===== src/rtl/cdb_arbiter.sv =====
// Common data bus transmitter: per-source result FIFOs feeding two registered broadcast
// lanes, with rotating round-robin selection of up to two distinct sources per cycle.
module cdb_arbiter #(
    parameter int unsigned N_SRC      = 5,
    parameter int unsigned FIFO_DEPTH = 2,
    parameter int unsigned PADDR_W    = 7,
    parameter int unsigned AADDR_W    = 5,
    localparam int unsigned PKT_W     = 1 + PADDR_W + AADDR_W + 32
) (
    input  logic                            clk,
    input  logic                            rst_n,
    input  logic                            flush,
    input  logic [N_SRC-1:0]                src_valid,
    output logic [N_SRC-1:0]                src_ready,
    input  logic [N_SRC-1:0][PADDR_W-1:0]   src_paddr,
    input  logic [N_SRC-1:0][AADDR_W-1:0]   src_aaddr,
    input  logic [N_SRC-1:0][31:0]          src_rd,
    output logic [PKT_W-1:0]                cdb_pkt,
    output logic [PKT_W-1:0]                cdb_pkt2
);

    localparam int unsigned ENTRY_W = PADDR_W + AADDR_W + 32;
    localparam int unsigned PTR_W   = (FIFO_DEPTH > 1) ? $clog2(FIFO_DEPTH) : 1;
    localparam int unsigned CNT_W   = $clog2(FIFO_DEPTH + 1);
    localparam int unsigned SRC_W   = (N_SRC > 1) ? $clog2(N_SRC) : 1;

    // Packed layout on the ports: {cdb_broadcast, cdb_p_addr, cdb_aaddr, cdb_rd}.
    typedef struct packed {
        logic               cdb_broadcast;
        logic [PADDR_W-1:0] cdb_p_addr;
        logic [AADDR_W-1:0] cdb_aaddr;
        logic [31:0]        cdb_rd;
    } cdb_pkt_t;

    logic [ENTRY_W-1:0]            mem_q [N_SRC][FIFO_DEPTH];
    logic [N_SRC-1:0][CNT_W-1:0]   count_q, count_d;
    logic [N_SRC-1:0][PTR_W-1:0]   rd_ptr_q, wr_ptr_q;
    logic [SRC_W-1:0]              rr_ptr_q, rr_ptr_d;
    cdb_pkt_t                      pkt_q, pkt_d, pkt2_q, pkt2_d;

    logic [N_SRC-1:0]   nonempty, push, pop;
    logic [ENTRY_W-1:0] head [N_SRC];
    logic               g0_vld, g1_vld;
    logic [SRC_W-1:0]   g0_idx, g1_idx;

    function automatic logic [SRC_W-1:0] next_idx(input logic [SRC_W-1:0] idx);
        return (idx == SRC_W'(N_SRC - 1)) ? '0 : idx + SRC_W'(1);
    endfunction

    // Ready looks only at the registered count, so a full FIFO stays closed while popping.
    always_comb begin
        for (int i = 0; i < N_SRC; i++) begin
            nonempty[i]  = (count_q[i] != '0);
            src_ready[i] = rst_n && !flush && (count_q[i] != CNT_W'(FIFO_DEPTH));
            push[i]      = src_valid[i] && src_ready[i];
            head[i]      = mem_q[i][rd_ptr_q[i]];
        end
    end

    always_comb begin
        int unsigned      scan;
        logic [SRC_W-1:0] scan_idx;
        scan     = 0;
        scan_idx = '0;
        g0_vld   = 1'b0;
        g1_vld   = 1'b0;
        g0_idx   = '0;
        g1_idx   = '0;
        for (int unsigned k = 0; k < N_SRC; k++) begin
            scan     = (32'(rr_ptr_q) + k) % N_SRC;
            scan_idx = SRC_W'(scan);
            if (nonempty[scan_idx]) begin
                if (!g0_vld) begin
                    g0_vld = 1'b1;
                    g0_idx = scan_idx;
                end else if (!g1_vld) begin
                    g1_vld = 1'b1;
                    g1_idx = scan_idx;
                end
            end
        end
    end

    always_comb begin
        for (int i = 0; i < N_SRC; i++) begin
            pop[i] = (g0_vld && (g0_idx == SRC_W'(i))) || (g1_vld && (g1_idx == SRC_W'(i)));
            unique case ({push[i], pop[i]})
                2'b10:   count_d[i] = count_q[i] + CNT_W'(1);
                2'b01:   count_d[i] = count_q[i] - CNT_W'(1);
                default: count_d[i] = count_q[i];
            endcase
        end
    end

    always_comb begin
        pkt_d    = '0;
        pkt2_d   = '0;
        rr_ptr_d = rr_ptr_q;
        if (g0_vld) begin
            pkt_d    = {1'b1, head[g0_idx]};
            rr_ptr_d = next_idx(g0_idx);
        end
        if (g1_vld) begin
            pkt2_d   = {1'b1, head[g1_idx]};
            rr_ptr_d = next_idx(g1_idx);
        end
    end

    always_ff @(posedge clk or negedge rst_n) begin
        if (!rst_n) begin
            count_q  <= '0;
            rd_ptr_q <= '0;
            wr_ptr_q <= '0;
            rr_ptr_q <= '0;
            pkt_q    <= '0;
            pkt2_q   <= '0;
        end else if (flush) begin
            count_q  <= '0;
            rd_ptr_q <= '0;
            wr_ptr_q <= '0;
            rr_ptr_q <= '0;
            pkt_q    <= '0;
            pkt2_q   <= '0;
        end else begin
            for (int i = 0; i < N_SRC; i++) begin
                if (push[i]) wr_ptr_q[i] <= wr_ptr_q[i] + PTR_W'(1);
                if (pop[i])  rd_ptr_q[i] <= rd_ptr_q[i] + PTR_W'(1);
            end
            count_q  <= count_d;
            rr_ptr_q <= rr_ptr_d;
            pkt_q    <= pkt_d;
            pkt2_q   <= pkt2_d;
        end
    end

    // Payload storage needs no reset; occupancy is tracked by the counters.
    always_ff @(posedge clk) begin
        for (int i = 0; i < N_SRC; i++) begin
            if (push[i]) mem_q[i][wr_ptr_q[i]] <= {src_paddr[i], src_aaddr[i], src_rd[i]};
        end
    end

    assign cdb_pkt  = pkt_q;
    assign cdb_pkt2 = pkt2_q;

endmodule

===== config.mk =====
export PLATFORM = ihp-sg13g2
export DESIGN_NAME = cdb_arbiter
export DESIGN_NICKNAME = d
export VERILOG_FILES = /design/src/rtl/cdb_arbiter.sv
export SDC_FILE = /design/constraint.sdc
export NUM_CORES = 1
export LEC_CHECK = 0
export ABC_AREA = 0
export BUFFER_PORTS_ARGS = -buffer_cell sg13g2_buf_1
export CORE_UTILIZATION = 50
export CTS_CLUSTER_DIAMETER = 200
export DETAILED_ROUTE_END_ITERATION = 8
export PLACE_DENSITY = 0.72
export RECOVER_POWER = 50
export SLEW_MARGIN = 20
export SYNTH_ARGS = -nofsm -noshare
export SYNTH_HDL_FRONTEND = slang
export SYNTH_SLANG_ARGS = --single-unit

===== constraint.sdc =====
create_clock -name clk -period 2.51 [get_ports clk]
set_input_delay 0.251 -clock clk [delete_from_list [all_inputs] [get_ports clk]]
set_output_delay 0.251 -clock clk [all_outputs]
set_load 0.005 [all_outputs]

===== ihp-sg13g2_excerpts/config.mk =====
# Excerpt of ihp-sg13g2/config.mk
# The design's config.mk overrides what is set with ?=.
export DONT_USE_CELLS += \
sg13g2_lgcp_1 \
sg13g2_sighold \
sg13g2_slgcp_1 \
sg13g2_dfrbp_2
export CORE_MARGIN ?= 17.5
export PLACE_DENSITY ?= 0.65
export MIN_ROUTING_LAYER    ?= Metal2
export MAX_ROUTING_LAYER    ?= Metal5

===== ihp-sg13g2_excerpts/tech.lef =====
# Excerpt of ihp-sg13g2/lef/sg13g2_tech.lef
LAYER Metal1
  TYPE ROUTING ;
  DIRECTION HORIZONTAL ;
  PITCH 0.42 ;
  WIDTH 0.16 ;
END Metal1
LAYER Metal2
  TYPE ROUTING ;
  DIRECTION VERTICAL ;
  PITCH 0.48 ;
  WIDTH 0.20 ;
END Metal2
LAYER Metal3
  TYPE ROUTING ;
  DIRECTION HORIZONTAL ;
  PITCH 0.42 ;
  WIDTH 0.20 ;
END Metal3
LAYER Metal4
  TYPE ROUTING ;
  DIRECTION VERTICAL ;
  PITCH 0.48 ;
  WIDTH 0.20 ;
END Metal4
LAYER Metal5
  TYPE ROUTING ;
  DIRECTION HORIZONTAL ;
  PITCH 0.42 ;
  WIDTH 0.20 ;
END Metal5
# Excerpt of ihp-sg13g2/lef/sg13g2_stdcell.lef
SITE CoreSite
  CLASS CORE ;
  SIZE 0.48 BY 3.78 ;
END CoreSite

===== ihp-sg13g2_excerpts/setRC.tcl =====
# Excerpt of ihp-sg13g2/setRC.tcl
# Resistance in kohm and capacitance in pF, per um of wire. Final timing uses extracted values instead.
set_layer_rc -layer Metal2 -resistance 2.53519E-03 -capacitance 1.69121E-04
set_layer_rc -layer Metal3 -resistance 1.54329E-03 -capacitance 1.82832E-04
set_layer_rc -layer Metal4 -resistance 6.31424E-04 -capacitance 1.66454E-04
set_layer_rc -layer Metal5 -resistance 6.84051E-04 -capacitance 8.57431E-05
set_wire_rc -signal -resistance 2.07259E-03 -capacitance 1.73072E-04
set_wire_rc -clock -resistance 2.48603E-03 -capacitance 1.44812E-04

===== ihp-sg13g2_excerpts/cells.lib =====
/* Parts of the Liberty data used for synthesis and timing (excerpt, values as in the source).
   Cells: for some kinds of gate, the type with the most instances after synthesis of run 1. It also
   covers part of the worst setup path after synthesis of run 1. Delay tables are given for some
   arcs of that path, cut to the rows and columns near its slews and loads. Of an arc's conditions,
   only those that set its delay on the path are kept. The other tables are samples, cut to their
   first index points. Everything else is left out. */
/* ihp-sg13g2/lib/sg13g2_stdcell_typ_1p20V_25C.lib */
library (sg13g2_stdcell_typ_1p20V_25C) {
  delay_model : table_lookup;
  capacitive_load_unit (1,pf);
  leakage_power_unit : "1pW";
  time_unit : "1ns";
  voltage_unit : "1V";
  input_threshold_pct_fall : 50;
  input_threshold_pct_rise : 50;
  nom_temperature : 25;
  nom_voltage : 1.2;
  output_threshold_pct_fall : 50;
  output_threshold_pct_rise : 50;
  slew_lower_threshold_pct_fall : 20;
  slew_lower_threshold_pct_rise : 20;
  slew_upper_threshold_pct_fall : 80;
  slew_upper_threshold_pct_rise : 80;
  operating_conditions (sg13g2_stdcell_typ_1p20V_25C) {
    process : 1;
    temperature : 25;
    voltage : 1.2;
  }
  lu_table_template (TIMING_DELAY_7x7ds1) {
    variable_1 : input_net_transition;
    variable_2 : total_output_net_capacitance;
  }
  power_lut_template (passive_POWER_7x1ds1) {
    variable_1 : input_transition_time;
  }
  cell (sg13g2_a21o_1) {
    area : 12.7008;
    pin (X) {
      direction : "output";
      function : "((A1*A2)+B1)";
      timing () {
        related_pin : "A2";
        timing_sense : positive_unate;
        timing_type : combinational;
        when : "!B1";
        cell_fall (TIMING_DELAY_7x7ds1) {
          index_1 ("0.0186, 0.0966");
          index_2 ("0.001, 0.0234");
          values ( \
            "0.100553, 0.165033", \
            "0.131804, 0.196942" \
          );
        }
      }
    }
    pin (A1) {
      direction : "input";
      capacitance : 0.00271758;
    }
    pin (A2) {
      direction : "input";
      capacitance : 0.00280734;
    }
    pin (B1) {
      direction : "input";
      capacitance : 0.00263163;
    }
  }
  cell (sg13g2_buf_1) {
    area : 7.2576;
    cell_leakage_power : 110.317;
    pin (X) {
      direction : "output";
      function : "A";
    }
    pin (A) {
      direction : "input";
      capacitance : 0.00226339;
    }
  }
  cell (sg13g2_buf_2) {
    area : 9.072;
    pin (X) {
      direction : "output";
      function : "A";
      timing () {
        related_pin : "A";
        timing_sense : positive_unate;
        timing_type : combinational;
        cell_fall (TIMING_DELAY_7x7ds1) {
          index_1 ("0.0186, 0.0966, 0.174");
          index_2 ("0.001, 0.0468");
          values ( \
            "0.0610477, 0.122568", \
            "0.0973287, 0.160149", \
            "0.121182, 0.185907" \
          );
        }
      }
    }
    pin (A) {
      direction : "input";
      capacitance : 0.00261926;
    }
  }
  cell (sg13g2_dfrbpq_1) {
    area : 48.9888;
    cell_leakage_power : 510.516;
    pin (Q) {
      direction : "output";
      function : "IQ";
      timing () {
        related_pin : "CLK";
        timing_sense : non_unate;
        timing_type : rising_edge;
        cell_rise (TIMING_DELAY_7x7ds1) {
          index_1 ("0.0186, 0.0966");
          index_2 ("0.001, 0.0234, 0.039");
          values ( \
            "0.156312, 0.221556, 0.264872", \
            "0.193883, 0.259702, 0.303134" \
          );
        }
      }
    }
    pin (CLK) {
      direction : "input";
      capacitance : 0.00276968;
      internal_power () {
        rise_power (passive_POWER_7x1ds1) {
          index_1 ("0.0186, 0.0966");
          values ( \
            "0.0110468, 0.0106605" \
          );
        }
      }
    }
    pin (D) {
      direction : "input";
      capacitance : 0.00141962;
    }
    pin (RESET_B) {
      direction : "input";
      capacitance : 0.00508666;
    }
    ff (IQ,IQN) {
      clear : "RESET_B'";
      clocked_on : "CLK";
      next_state : "D";
    }
  }
  cell (sg13g2_mux2_1) {
    area : 18.144;
    cell_leakage_power : 246.339;
    pin (X) {
      direction : "output";
      function : "(!S*A0)+(S*A1)";
    }
    pin (A0) {
      direction : "input";
      capacitance : 0.00278055;
    }
    pin (A1) {
      direction : "input";
      capacitance : 0.00288461;
    }
    pin (S) {
      direction : "input";
      capacitance : 0.00505031;
    }
  }
  cell (sg13g2_mux4_1) {
    area : 38.1024;
    pin (X) {
      direction : "output";
      function : "(A0*(!S0*!S1))+(A1*(S0*!S1))+(A2*(!S0*S1))+(A3*(S0*S1))";
      timing () {
        related_pin : "S0";
        timing_sense : negative_unate;
        timing_type : combinational;
        when : "(A2 * !A3 * S1)";
        cell_fall (TIMING_DELAY_7x7ds1) {
          index_1 ("0.0186, 0.0966, 0.174");
          index_2 ("0.001, 0.0234, 0.039");
          values ( \
            "0.194835, 0.275779, 0.316005", \
            "0.234428, 0.315231, 0.355565", \
            "0.259685, 0.3404, 0.380296" \
          );
        }
      }
    }
    pin (A0) {
      direction : "input";
      capacitance : 0.0027824;
    }
    pin (A1) {
      direction : "input";
      capacitance : 0.00275974;
    }
    pin (A2) {
      direction : "input";
      capacitance : 0.00278105;
    }
    pin (A3) {
      direction : "input";
      capacitance : 0.00284281;
    }
    pin (S0) {
      direction : "input";
      capacitance : 0.00824878;
    }
    pin (S1) {
      direction : "input";
      capacitance : 0.00501805;
    }
  }
  cell (sg13g2_nor2_1) {
    area : 7.2576;
    cell_leakage_power : 82.9235;
    pin (Y) {
      direction : "output";
      function : "!(A+B)";
    }
    pin (A) {
      direction : "input";
      capacitance : 0.00304068;
    }
    pin (B) {
      direction : "input";
      capacitance : 0.00291906;
    }
  }
  cell (sg13g2_nor2b_2) {
    area : 12.7008;
    pin (Y) {
      direction : "output";
      function : "!(A+!B_N)";
      timing () {
        related_pin : "B_N";
        timing_sense : positive_unate;
        timing_type : combinational;
        cell_rise (TIMING_DELAY_7x7ds1) {
          index_1 ("0.0186, 0.0966");
          index_2 ("0.001, 0.0468, 0.078");
          values ( \
            "0.0785573, 0.213982, 0.30378", \
            "0.116584, 0.252127, 0.34221" \
          );
        }
      }
    }
    pin (A) {
      direction : "input";
      capacitance : 0.00567165;
    }
    pin (B_N) {
      direction : "input";
      capacitance : 0.00268047;
    }
  }
  cell (sg13g2_or2_1) {
    area : 9.072;
    pin (X) {
      direction : "output";
      function : "(A+B)";
      timing () {
        related_pin : "A";
        timing_sense : positive_unate;
        timing_type : combinational;
        cell_rise (TIMING_DELAY_7x7ds1) {
          index_1 ("0.0966, 0.174");
          index_2 ("0.001, 0.0234");
          values ( \
            "0.0935304, 0.160028", \
            "0.117497, 0.184864" \
          );
        }
      }
    }
    pin (A) {
      direction : "input";
      capacitance : 0.00246875;
    }
    pin (B) {
      direction : "input";
      capacitance : 0.00229712;
    }
  }
}

# == Use of the excerpt's cells after synthesis of run 1 ==
# synth_cell_usage
cell,count,area_um2
mux2_1,710,12882.2
dfrbpq_1,553,27090.8
nor2_1,226,1640.2
buf_1,112,812.9
a21o_1,55,698.5
buf_2,50,453.6
mux4_1,44,1676.5
or2_1,8,72.6
nor2b_2,1,12.7
types not in the excerpt (30),457,5116.0
total,2216,50456.1

# == Worst setup path after synthesis of run 1, arc by arc ==
# OpenSTA, ideal clock, no wires.
# synth_launch
path_type,reg-to-reg
launch_clk_at_ns,0.0000
# synth_path_arcs
cell,pins,edge_in_out,input_transition_ns,load_pF,arc_delay_ns,out_arrival_ns
dfrbpq_1,CLK to Q,rise to rise,0.0000,0.0138,0.1846,0.1846
buf_8,A to X,rise to rise,0.0664,0.0283,0.0898,0.2744
nor2b_2,B_N to Y,rise to rise,0.0296,0.0039,0.0924,0.3668
buf_4,A to X,rise to rise,0.0356,0.0178,0.0938,0.4605
buf_8,A to X,rise to rise,0.0357,0.0343,0.0772,0.5378
mux2_1,S to X,rise to fall,0.0312,0.0088,0.1668,0.7046
a21o_1,A2 to X,fall to fall,0.0518,0.0026,0.1184,0.8230
buf_2,A to X,fall to fall,0.0267,0.0144,0.0828,0.9059
nor2_1,B to Y,fall to rise,0.0353,0.0123,0.1084,1.0143
nand4_1,B to Y,rise to fall,0.1208,0.0036,0.1242,1.1385
buf_4,A to X,fall to fall,0.0955,0.0258,0.1168,1.2553
a221oi_1,B1 to Y,fall to rise,0.0367,0.0055,0.1418,1.3971
or2_1,A to X,rise to rise,0.1383,0.0087,0.1295,1.5266
buf_8,A to X,rise to rise,0.0489,0.0608,0.0941,1.6207
buf_8,A to X,rise to rise,0.0444,0.0983,0.1066,1.7274
mux4_1,S0 to X,rise to fall,0.0622,0.0028,0.2236,1.9510
nor2_1,B to Y,fall to rise,0.0393,0.0030,0.0537,2.0047
nor2_1,A to Y,rise to fall,0.0478,0.0014,0.0361,2.0408
# synth_path_end
t_arrival_ns,2.0408
t_required_ns,2.3911
setup_slack_ns,0.3503

==> results of run 1 <==
[synth_stat cells (23+ instances only)]
master / number
buf_4: 35
o21ai_1: 63
mux4_1: 44
a221oi_1: 56
a21oi_1: 80
nor2_1: 226
nand3_1: 23
nor3_1: 56
buf_1: 112
mux2_1: 710
a21o_1: 55
dfrbpq_1: 553
buf_2: 50
[cell families after synthesis]
family	synth area share
mux	0.289
xor+xnor	0.00633
compound gates	0.0595
buf+inv	0.0426
simple gates	0.0660
other cells	0.000144
flops	0.537
[path summary, 6_finish.rpt]
path	end	cells past startpoint
setup / recovery	cdb_pkt[5]$_DFF_PN0_	18
hold reg to reg	mem_q[0][188]$_DFFE_PP_	1
setup reg to reg	cdb_pkt[5]$_DFF_PN0_	18
hold / removal	mem_q[0][142]$_DFFE_PP_	2
min in group asynchronous	cdb_pkt2[44]$_DFF_PN0_	2
max in group asynchronous	cdb_pkt[14]$_DFF_PN0_	6
[metrics by stage]
step           worst slack, ps  power, uW  setup TNS [ps]
6_report                 -35.6      44500            -244
5_1_grt                   -124      46400           -4310
4_1_cts                   6.60      42800               0
3_5_place_dp              -239      34200           -8090
3_3_place_gp             -77.1      33500            -699
2_1_floorplan              350      29700               0
[worst register-to-register path, delay by kind of cell (launching register included)]
| family | cells | stage delay (ps) |
|---|---|---|
| AO/OA/AOI/OAI | 2 | 340 |
| buffers and inverters | 10 | 860 |
| flip-flops | 1 | 250 |
| multiplexers | 1 | 230 |
| AND/OR/NAND/NOR | 5 | 730 |
[cell type report]
class | instances | area (um2) | area share
clock buffer | 98 | 4450 | 0.0717
multi-input combinational | 1441 | 21300 | 0.343
inverter | 13 | 78.0 | 0.00126
sequential | 553 | 27100 | 0.437
timing repair buffer | 676 | 5890 | 0.0950
clock inverter | 1 | 5.44 | 0.0000878
tie | 440 | 3190 | 0.0515
[power breakdown]
group | switching [uW] | internal [uW]
Sequential | 1020 | 15900
Clock | 2730 | 5660
Combinational | 9210 | 10100
[registers in the layout, summed over array words and instances, names as in the netlist]
register / count
cdb_pkt: 45
cdb_pkt2: 45
count_q: 10
mem_q: 440
rd_ptr_q: 5
rr_ptr_q: 3
wr_ptr_q: 5
[what timing repair did]
item | 4_1_cts | 5_1_grt
setup buffers | 10 | 32
pin swaps | 7 | 38
hold buffers | 0 | 0
gates resized for setup | 11 | 89
endpoints found under the setup margin | 91 | 100
[metal layers]
layer / vias up / wire length, um
Metal5: - / 350
Metal4: 28 / 4780
Metal3: 701 / 57800
Metal2: 9232 / 54200
Metal1: 10100 / -
==> metrics.cfg, run 1 <==
[run_status]
status=finished, violations left
violations=max-fanout violations, negative setup slack

[placement]
place.port_buffers=322
postPlaceCellArea_um2=56700
gp_congestion=0.574
dpl.hpwl_um=93000
dp.cells=3082

[clock_network]
cts.sinks=553
clk_path_buf_depth=3
cts.clk_slew.worst_paths_ps=30
htree_num_levels=4
clk_latency_ps=340
cts-root-buf=buf_16
cts_tree=built
cts_buffers=87

[yosys]
synth.area.top_cells=dfrbpq_1 54%, mux2_1 26%, mux4_1 3.3%
synth_top_area_frac=0.537
yosys_warnings=2
yosys.area.top_type=dfrbpq_1
ys_ff_latch=553
syn-cell-area_um2=50500
synth_ff_type=dfrbpq_1
synth_cell_types=39
syn_inst=2216
post_synth.cell_area_avg_um2=22.8
ys_seq_area_frac=0.537

[sta]
period_minus_slack_ps=2550
fmax_ghz=0.393
drv_slew=0
setup_viol=12
hold_ws_ps=114
min_period_over_period=1.01
fin_ws_ps=-35.6
slew_headroom=0.803
drv_fanout=1
rsz0062_at_grt=yes
final.setup_skew_ps=8.54
hold_viol=0
tightest_slew_ps=494

[grt]
grt_pass1_wl_um=168000
gr-usage-metal3=0.216
grt.busiest_layer=Metal2
grt_pass1_vias=21400
grt_use_total=0.120
grt_util_metal2=0.262
grt_util_metal4=0.00708
grt_overflow=0
grt_max_degree=17
antenna_found_initial=5

[setup_path]
r2r_start=rr_ptr_q[2]$_DFFE_PN0P_
critPathTopFamily=buffers and inverters
max_stage_delay_ps=250
path_class=reg -> reg
endpoint_kind=register
worstPathMaxFanout=8
worstPathArrival_ps=2760
crit_required_ps=2720
cp_slowest_cell=dfrbpq_2
path_buf_inv=10
cp_cell_sequence=buf_1 > buf_1 > buf_1 > buf_1 > buf_1 > buf_1 > buf_1 > buf_1 > a221oi_1 > nor4_2 > nand4_1 > a221oi_1 > or2_2 > buf_4 > buf_8 > mux4_1 > nor2_1 > nor2_1
setup.worst_path.start=rr_ptr_q[2]$_DFFE_PN0P_
cpMostUsedCell=buf_1
startpoint_type=register
rrSetupSlack_ps=-40

[job]
drv_cap=0

[route]
vias=20000
drt_iter0_markers=1192
dr.pass1.iters=5
drcViolationCount=0
drt_wl_total_um=117000
wl_per_cell_um=36.3
post_drt_via_cell_ratio=6.21
final_antenna_net_count=0

[pwr]
p_leak_uw=2.82
powerDensity_nw_per_um2=719
worst_ir_drop_vdd_uv=14000

[hold_path]
hold_path_class=in -> reg
hold_start=src_rd[42]

[final_layout]
area_growth_pct=22.9
final_area_um2=62000
drive_gt1_frac=0.0773
finish.utilization=0.623
final_cell_mix=710 x mux2_1, 569 x buf_1, 547 x dfrbpq_1, 440 x tiehi, 223 x nor2_1
fill_cells=4632
fin_nets=3440
final_cell_count_no_fill=3222
diodes=0
mostFrequentLayoutCell=mux2_1

[floorplan]
io_pins=323
die_area_um2=124000
n_tap_cell=0
fp.dieH_um=353
die-width_um=353
initial_core_util=0.507
core_area_um2=99500
rows=83

Power figures use the tool's default switching activity.
==> run 2: changes to the inputs <==
CTS_BUF_LIST = sg13g2_buf_4 sg13g2_buf_8   (was not set)
==> run 2 against run 1 <==
- the flow still finishes with violations (max-fanout violations, negative setup slack)
- critical path depth fell by 5
- combinational power fell by 5%
- power fell by 9.4%
- flip-flop and latch count did not move
- die area did not move
- fmax rose by 0.24%
- sequential power barely moved
- count of clock-buffer cells in the layout fell by 1
- critical endpoint is now cdb_pkt[42]$_DFF_PN0_
==> metrics.cfg, run 2 (synthesis results as in run 1) <==
[run_status]
status=finished, violations left
violations=max-fanout violations, negative setup slack

[sta]
final.setup_skew_ps=12.7  ; +4.17 ps
drv_slew=0  ; unchanged
min_period_over_period=1.01  ; -0.00247
slew_headroom=0.799  ; -0.00402
tightest_slew_ps=504  ; +10.1 ps
drv_fanout=1  ; unchanged
fin_tns_setup_ps=-105  ; +139 ps
fin_ws_ps=-29.4  ; +6.19 ps
fmax_ghz=0.394  ; +0.24%
setup_viol=16  ; +4
hold_viol=0  ; unchanged
rsz0062_at_grt=yes
period_minus_slack_ps=2540  ; -6.19 ps
hold_ws_ps=63.7  ; -49.8 ps

[pwr]
worst_ir_drop_vdd_uv=10700  ; -23%
p_sw_frac=0.303  ; +0.0125
power_frac_comb=0.455  ; +0.023
seq_power_share=0.418  ; +0.039
powerDensity_nw_per_um2=673  ; -6.4%
p_clk_frac=0.127  ; -0.061
p_leak_uw=2.87  ; +1.9%
internal_power_uw=28100  ; -11%
power_switching_uw=12200  ; -5.5%

[placement]
gp_congestion=0.574  ; unchanged
dpl.hpwl_um=93000  ; unchanged
place.port_buffers=322  ; unchanged
pre_cts_ws_ps=-239  ; unchanged

[clock_network]
cts_tree=built
clk_path_buf_depth=3  ; unchanged
htree_num_levels=4  ; unchanged
cts-root-buf=buf_8
cts.sinks=553  ; unchanged
clk_latency_ps=390  ; +50 ps
cts_buffers=87  ; unchanged
cts.clk_slew.worst_paths_ps=40  ; about the same

[route]
drt_wl_total_um=116000  ; -0.75%
final_antenna_net_count=0  ; unchanged
drt_iter0_markers=1153  ; -3.3%
wl_per_cell_um=35.8  ; -1.4%
vias=20100  ; +0.33%
drcViolationCount=0  ; unchanged
dr.pass1.iters=5  ; unchanged
post_drt_via_cell_ratio=6.19  ; -0.35%

[floorplan]
die_area_um2=124000  ; unchanged
fp.dieH_um=353  ; unchanged
n_tap_cell=0  ; unchanged
die-width_um=353  ; unchanged
rows=83  ; unchanged
initial_core_util=0.507  ; unchanged
core_area_um2=99500  ; unchanged
io_pins=323  ; unchanged

[final_layout]
mostFrequentLayoutCell=mux2_1
fin_nets=3462  ; +0.64%
largest_reg_flops=440  ; unchanged
area_growth_pct=18.9
diodes=0  ; unchanged
drive_gt1_frac=0.0783  ; +0.00102
final_cell_mix=710 x mux2_1, 556 x buf_1, 545 x dfrbpq_1, 440 x tiehi, 223 x nor2_1

[setup_path]
worstPathArrival_ps=2810  ; +50 ps
max_stage_delay_ps=240  ; about the same
worstPathMaxFanout=8  ; unchanged
critPathTopFamily=simple AND/OR/NAND/NOR gates
setup.worst_path.start=count_q[2]$_DFFE_PN0P_
r2r_start=count_q[2]$_DFFE_PN0P_
path_buf_inv=3  ; -7
cp_slowest_cell=a221oi_1
crit_required_ps=2780  ; +60 ps
endpoint_kind=register
path_class=reg -> reg
startpoint_type=register
cp_cell_sequence=or2_1 > a221oi_1 > a22oi_1 > buf_1 > nor4_2 > nand4_1 > a221oi_1 > or2_2 > buf_4 > buf_8 > mux4_1 > nor2_1 > nor2_1

[grt]
grt_use_total=0.120  ; -0.000525
grt_overflow=0  ; unchanged
antenna_found_initial=4  ; -1
grt_pass1_vias=21400  ; -0.047%
grt_max_degree=17  ; unchanged
grt_pass1_wl_um=168000  ; -0.47%

[hold_path]
hold_start=src_rd[42]
hold_path_class=in -> reg

[job]
drv_cap=0  ; unchanged

-- run 2: cell count changes in the layout (fill, tap and decap cells not counted), sizes merged --
cell	change
dlygate4sd3	+30
buf	-9
inv	+1
-- run 2: worst paths after layout --
check	to	slack, ps	cells past startpoint
worst max-delay path	cdb_pkt[42]$_DFF_PN0_	-30	13
worst min-delay path	mem_q[0][98]$_DFFE_PP_	60	2
worst max register to register	cdb_pkt[42]$_DFF_PN0_	-30	13
worst min register to register	mem_q[0][348]$_DFFE_PP_	320	1
max in group asynchronous	cdb_pkt[20]$_DFF_PN0_	1070	6
min in group asynchronous	cdb_pkt2[43]$_DFF_PN0_	420	2
-- run 2: area by class of cell --
class,instances,area [um2]
Fill cell,4842,39600
Timing Repair Buffer,698,6030
Clock inverter,2,23.6
Clock buffer,97,2290
Inverter,13,72.6
Tie cell,440,3190
Sequential cell,553,27100
Multi-Input combinational cell,1441,21300
-- run 2: metal layers --
metal	vias to the layer above	track usage	routed length, um
Metal5	-	0.000749	383
Metal2	9294	0.261	54200
Metal3	667	0.215	57500
Metal1	10100	-	-
Metal4	38	0.00640	4150
-- run 2: timing repair --
| item | CTS | global route |
|---|---|---|
| hold endpoints to repair | 2 | 38 |
| setup buffers | 14 | 20 |
| pin swaps | 8 | 31 |
| hold buffers | 2 | 28 |
| setup endpoints to repair | 91 | 100 |
| gates cloned | 0 | 0 |
| resized for setup | 13 | 69 |
-- run 2: power groups by stage --
stage	logic [uW]	registers [uW]	clock network, uW
2_1_floorplan	13200	16500	0
3_3_place_gp	16700	16900	0
3_5_place_dp	17300	17000	0
4_1_cts	17500	16900	5140
5_1_grt	19600	17100	5470
6_report	18400	16900	5130
-- run 2: stage by stage --
| step | cells | total power, uW | area [um2] | util |
|---|---|---|---|---|
| global placement | 3081 | 33500 | 56700 | 0.570 |
| detailed placement | 3082 | 34200 | 56700 | 0.570 |
| finish | 3244 | 40400 | 60000 | 0.603 |
| CTS | 3197 | 39500 | 59200 | 0.595 |
| global route | 3244 | 42200 | 60000 | 0.603 |
| floorplan | 2655 | 29700 | 53600 | - |
==> run 3: changes to the inputs <==
CAP_MARGIN = 5   (was not set)
clock period = 2.4 ns   (was 2.51 ns; I/O delays follow)
==> run 3 against run 2 <==
- the flow still finishes with violations (max-fanout violations, negative setup slack)
- core utilization grew 0.98 points
- count of clock-buffer cells in the layout stayed put
- register-to-register slack got worse by 80 ps
- die area did not move
- clock skew increased by 4.9 ps
- power grew 9.7%
- clock power is 4.1% higher
- global-route usage is 0.15 points lower
- worst hold slack worse by 11 ps
- design area up 1.6%
- highest routed layer unchanged
==> metrics.cfg, run 3 (synthesis results as in run 1) <==
[sta]
hold_viol=0  ; unchanged
drv_slew=0  ; unchanged
fmax_ghz=0.398  ; +1.1%
final.setup_skew_ps=17.6  ; +4.87 ps
fin_ws_ps=-112  ; -82.3 ps
period_minus_slack_ps=2510  ; -27.7 ps
setup_viol=74  ; +58
tightest_slew_ps=473  ; -30.8 ps
slew_headroom=0.811  ; +0.0123
rsz0062_at_grt=yes
min_period_over_period=1.05  ; +0.0348
hold_ws_ps=52.9  ; -10.8 ps
drv_fanout=1  ; unchanged

[pwr]
powerDensity_nw_per_um2=726  ; +7.9%
internal_power_uw=31000  ; +10%
p_leak_uw=2.83  ; -1.3%
power_switching_uw=13200  ; +7.9%
p_clk_frac=0.121  ; -0.006
seq_power_share=0.398  ; -0.020
p_sw_frac=0.298  ; -0.00497
total_power_uw=44300  ; +9.7%
power_frac_comb=0.481  ; +0.026
worst_ir_drop_vdd_uv=25600  ; +140%

[floorplan]
initial_core_util=0.507  ; unchanged
n_tap_cell=0  ; unchanged
die_area_um2=124000  ; unchanged
io_pins=323  ; unchanged
rows=83  ; unchanged
die-width_um=353  ; unchanged
fp.dieH_um=353  ; unchanged
core_area_um2=99500  ; unchanged

[setup_path]
cp_slowest_cell=a221oi_1
endpoint_kind=register
cp_cell_sequence=nor2b_2 > a221oi_1 > a22oi_1 > buf_2 > nor4_2 > nand4_1 > a221oi_1 > or2_2 > buf_8 > buf_16 > mux4_1 > nor2_2 > nor2_1
critPathTopFamily=simple AND/OR/NAND/NOR gates
crit_required_ps=2660  ; -120 ps
cpMostUsedCell=a221oi_1
worstPathArrival_ps=2770  ; -40 ps
worstPathMaxFanout=8  ; unchanged
path_buf_inv=3  ; unchanged
path_class=reg -> reg
max_stage_delay_ps=290  ; +50 ps
startpoint_type=register

[clock_network]
cts.sinks=553  ; unchanged
cts-root-buf=buf_8
cts_tree=built
htree_num_levels=4  ; unchanged
clk_path_buf_depth=3  ; unchanged
cts.clk_slew.worst_paths_ps=40  ; about the same
cts_buffers=87  ; unchanged
clk_latency_ps=390  ; about the same

[final_layout]
finish.utilization=0.612  ; +0.00982
fin_nets=3497  ; +1.0%
drive_gt1_frac=0.105  ; +0.0266
area_growth_pct=20.8
final_cell_mix=710 x mux2_1, 553 x buf_1, 549 x dfrbpq_1, 440 x tiehi, 175 x nor2_1
largest_reg_flops=440  ; unchanged
diodes=0  ; unchanged
mostFrequentLayoutCell=mux2_1

[job]
drv_cap=0  ; unchanged

[hold_path]
hold_path_class=in -> reg

[route]
post_drt_via_cell_ratio=6.17  ; -0.33%
final_antenna_net_count=0  ; unchanged
wl_per_cell_um=35.4  ; -1.2%
vias=20200  ; +0.75%
dr_wl_metal4_um=4770  ; +15%
drt_wl_total_um=116000  ; -0.15%
dr.pass1.iters=5  ; unchanged
metal2Wirelength_um=54400  ; +0.38%
drcViolationCount=0  ; unchanged
wl_metal3_um=56600  ; -1.5%
drt_iter0_markers=1328  ; +15%
top_layer_used=Metal5

[run_status]
violations=max-fanout violations, negative setup slack
status=finished, violations left

[placement]
place.port_buffers=322  ; unchanged
dpl.hpwl_um=92400  ; -0.61%
pre_cts_ws_ps=-176  ; +63.4 ps
gp_congestion=0.579  ; +0.89%

[grt]
antenna_found_initial=5  ; +1
grt_pass1_vias=21300  ; -0.73%
grt_max_degree=17  ; unchanged
grt_pass1_wl_um=166000  ; -0.91%
grt_overflow=0  ; unchanged
grt_use_total=0.118  ; -0.00151

==> run 3: cell types whose count changed in the layout (fill, tap and decap cells not counted), sizes merged <==
| cell | before | now |
|---|---|---|
| buf | 765 | 805 |
| dlygate4sd3 | 30 | 25 |
==> run 3: final timing paths <==
path,end,slack (ps),from,cells past startpoint
setup / recovery,cdb_pkt[40]$_DFF_PN0_,-110,rr_ptr_q[2]$_DFFE_PN0P_,13
hold reg to reg,mem_q[0][346]$_DFFE_PP_,320,mem_q[0][346]$_DFFE_PP_,1
min in group asynchronous,cdb_pkt[43]$_DFF_PN0_,270,rst_n,2
hold / removal,mem_q[0][239]$_DFFE_PP_,50,src_rd[83],2
setup reg to reg,cdb_pkt[40]$_DFF_PN0_,-110,rr_ptr_q[2]$_DFFE_PN0P_,13
max in group asynchronous,cdb_pkt2[14]$_DFF_PN0_,870,rst_n,7
==> run 3: area by class of cell <==
class / instances / area [um2]
timing repair buffer: 733 / 6800
clock buffer: 97 / 2290
sequential: 553 / 27100
tie: 440 / 3190
multi-input combinational: 1441 / 21500
clock inverter: 2 / 23.6
fill: 4804 / 38600
inverter: 13 / 72.6
==> run 3: layer usage <==
metal   global-route usage  vias to the layer above
Metal2               0.262                     9293
Metal3               0.211                      733
Metal5                   0                        -
Metal4             0.00415                       47
Metal1                   -                    10200
==> run 3: through the flow <==
step	area, um2	std cells	setup TNS (ps)
detailed placement	56800	3088	-7210
floorplan	53600	2655	0
global placement	56800	3088	-348
CTS	59300	3199	-10.8
finish	61000	3279	-4190
global route	61000	3279	-14980
==> run 3: what timing repair did <==
item	CTS	global route
setup endpoints to repair	92	106
pin swaps	6	86
resized for setup	17	173
hold endpoints to repair	0	36
setup buffers	12	55
hold buffers	0	25
==> run 3: power by group through the flow <==
stage               registers (uW)  clock network [uW]  logic, uW
finish                       17600                5340      21300
global route                 17800                5710      22700
floorplan                    17300                   0      13800
detailed placement           17700                   0      18300
global placement             17600                   0      17700
CTS                          17600                5380      18500
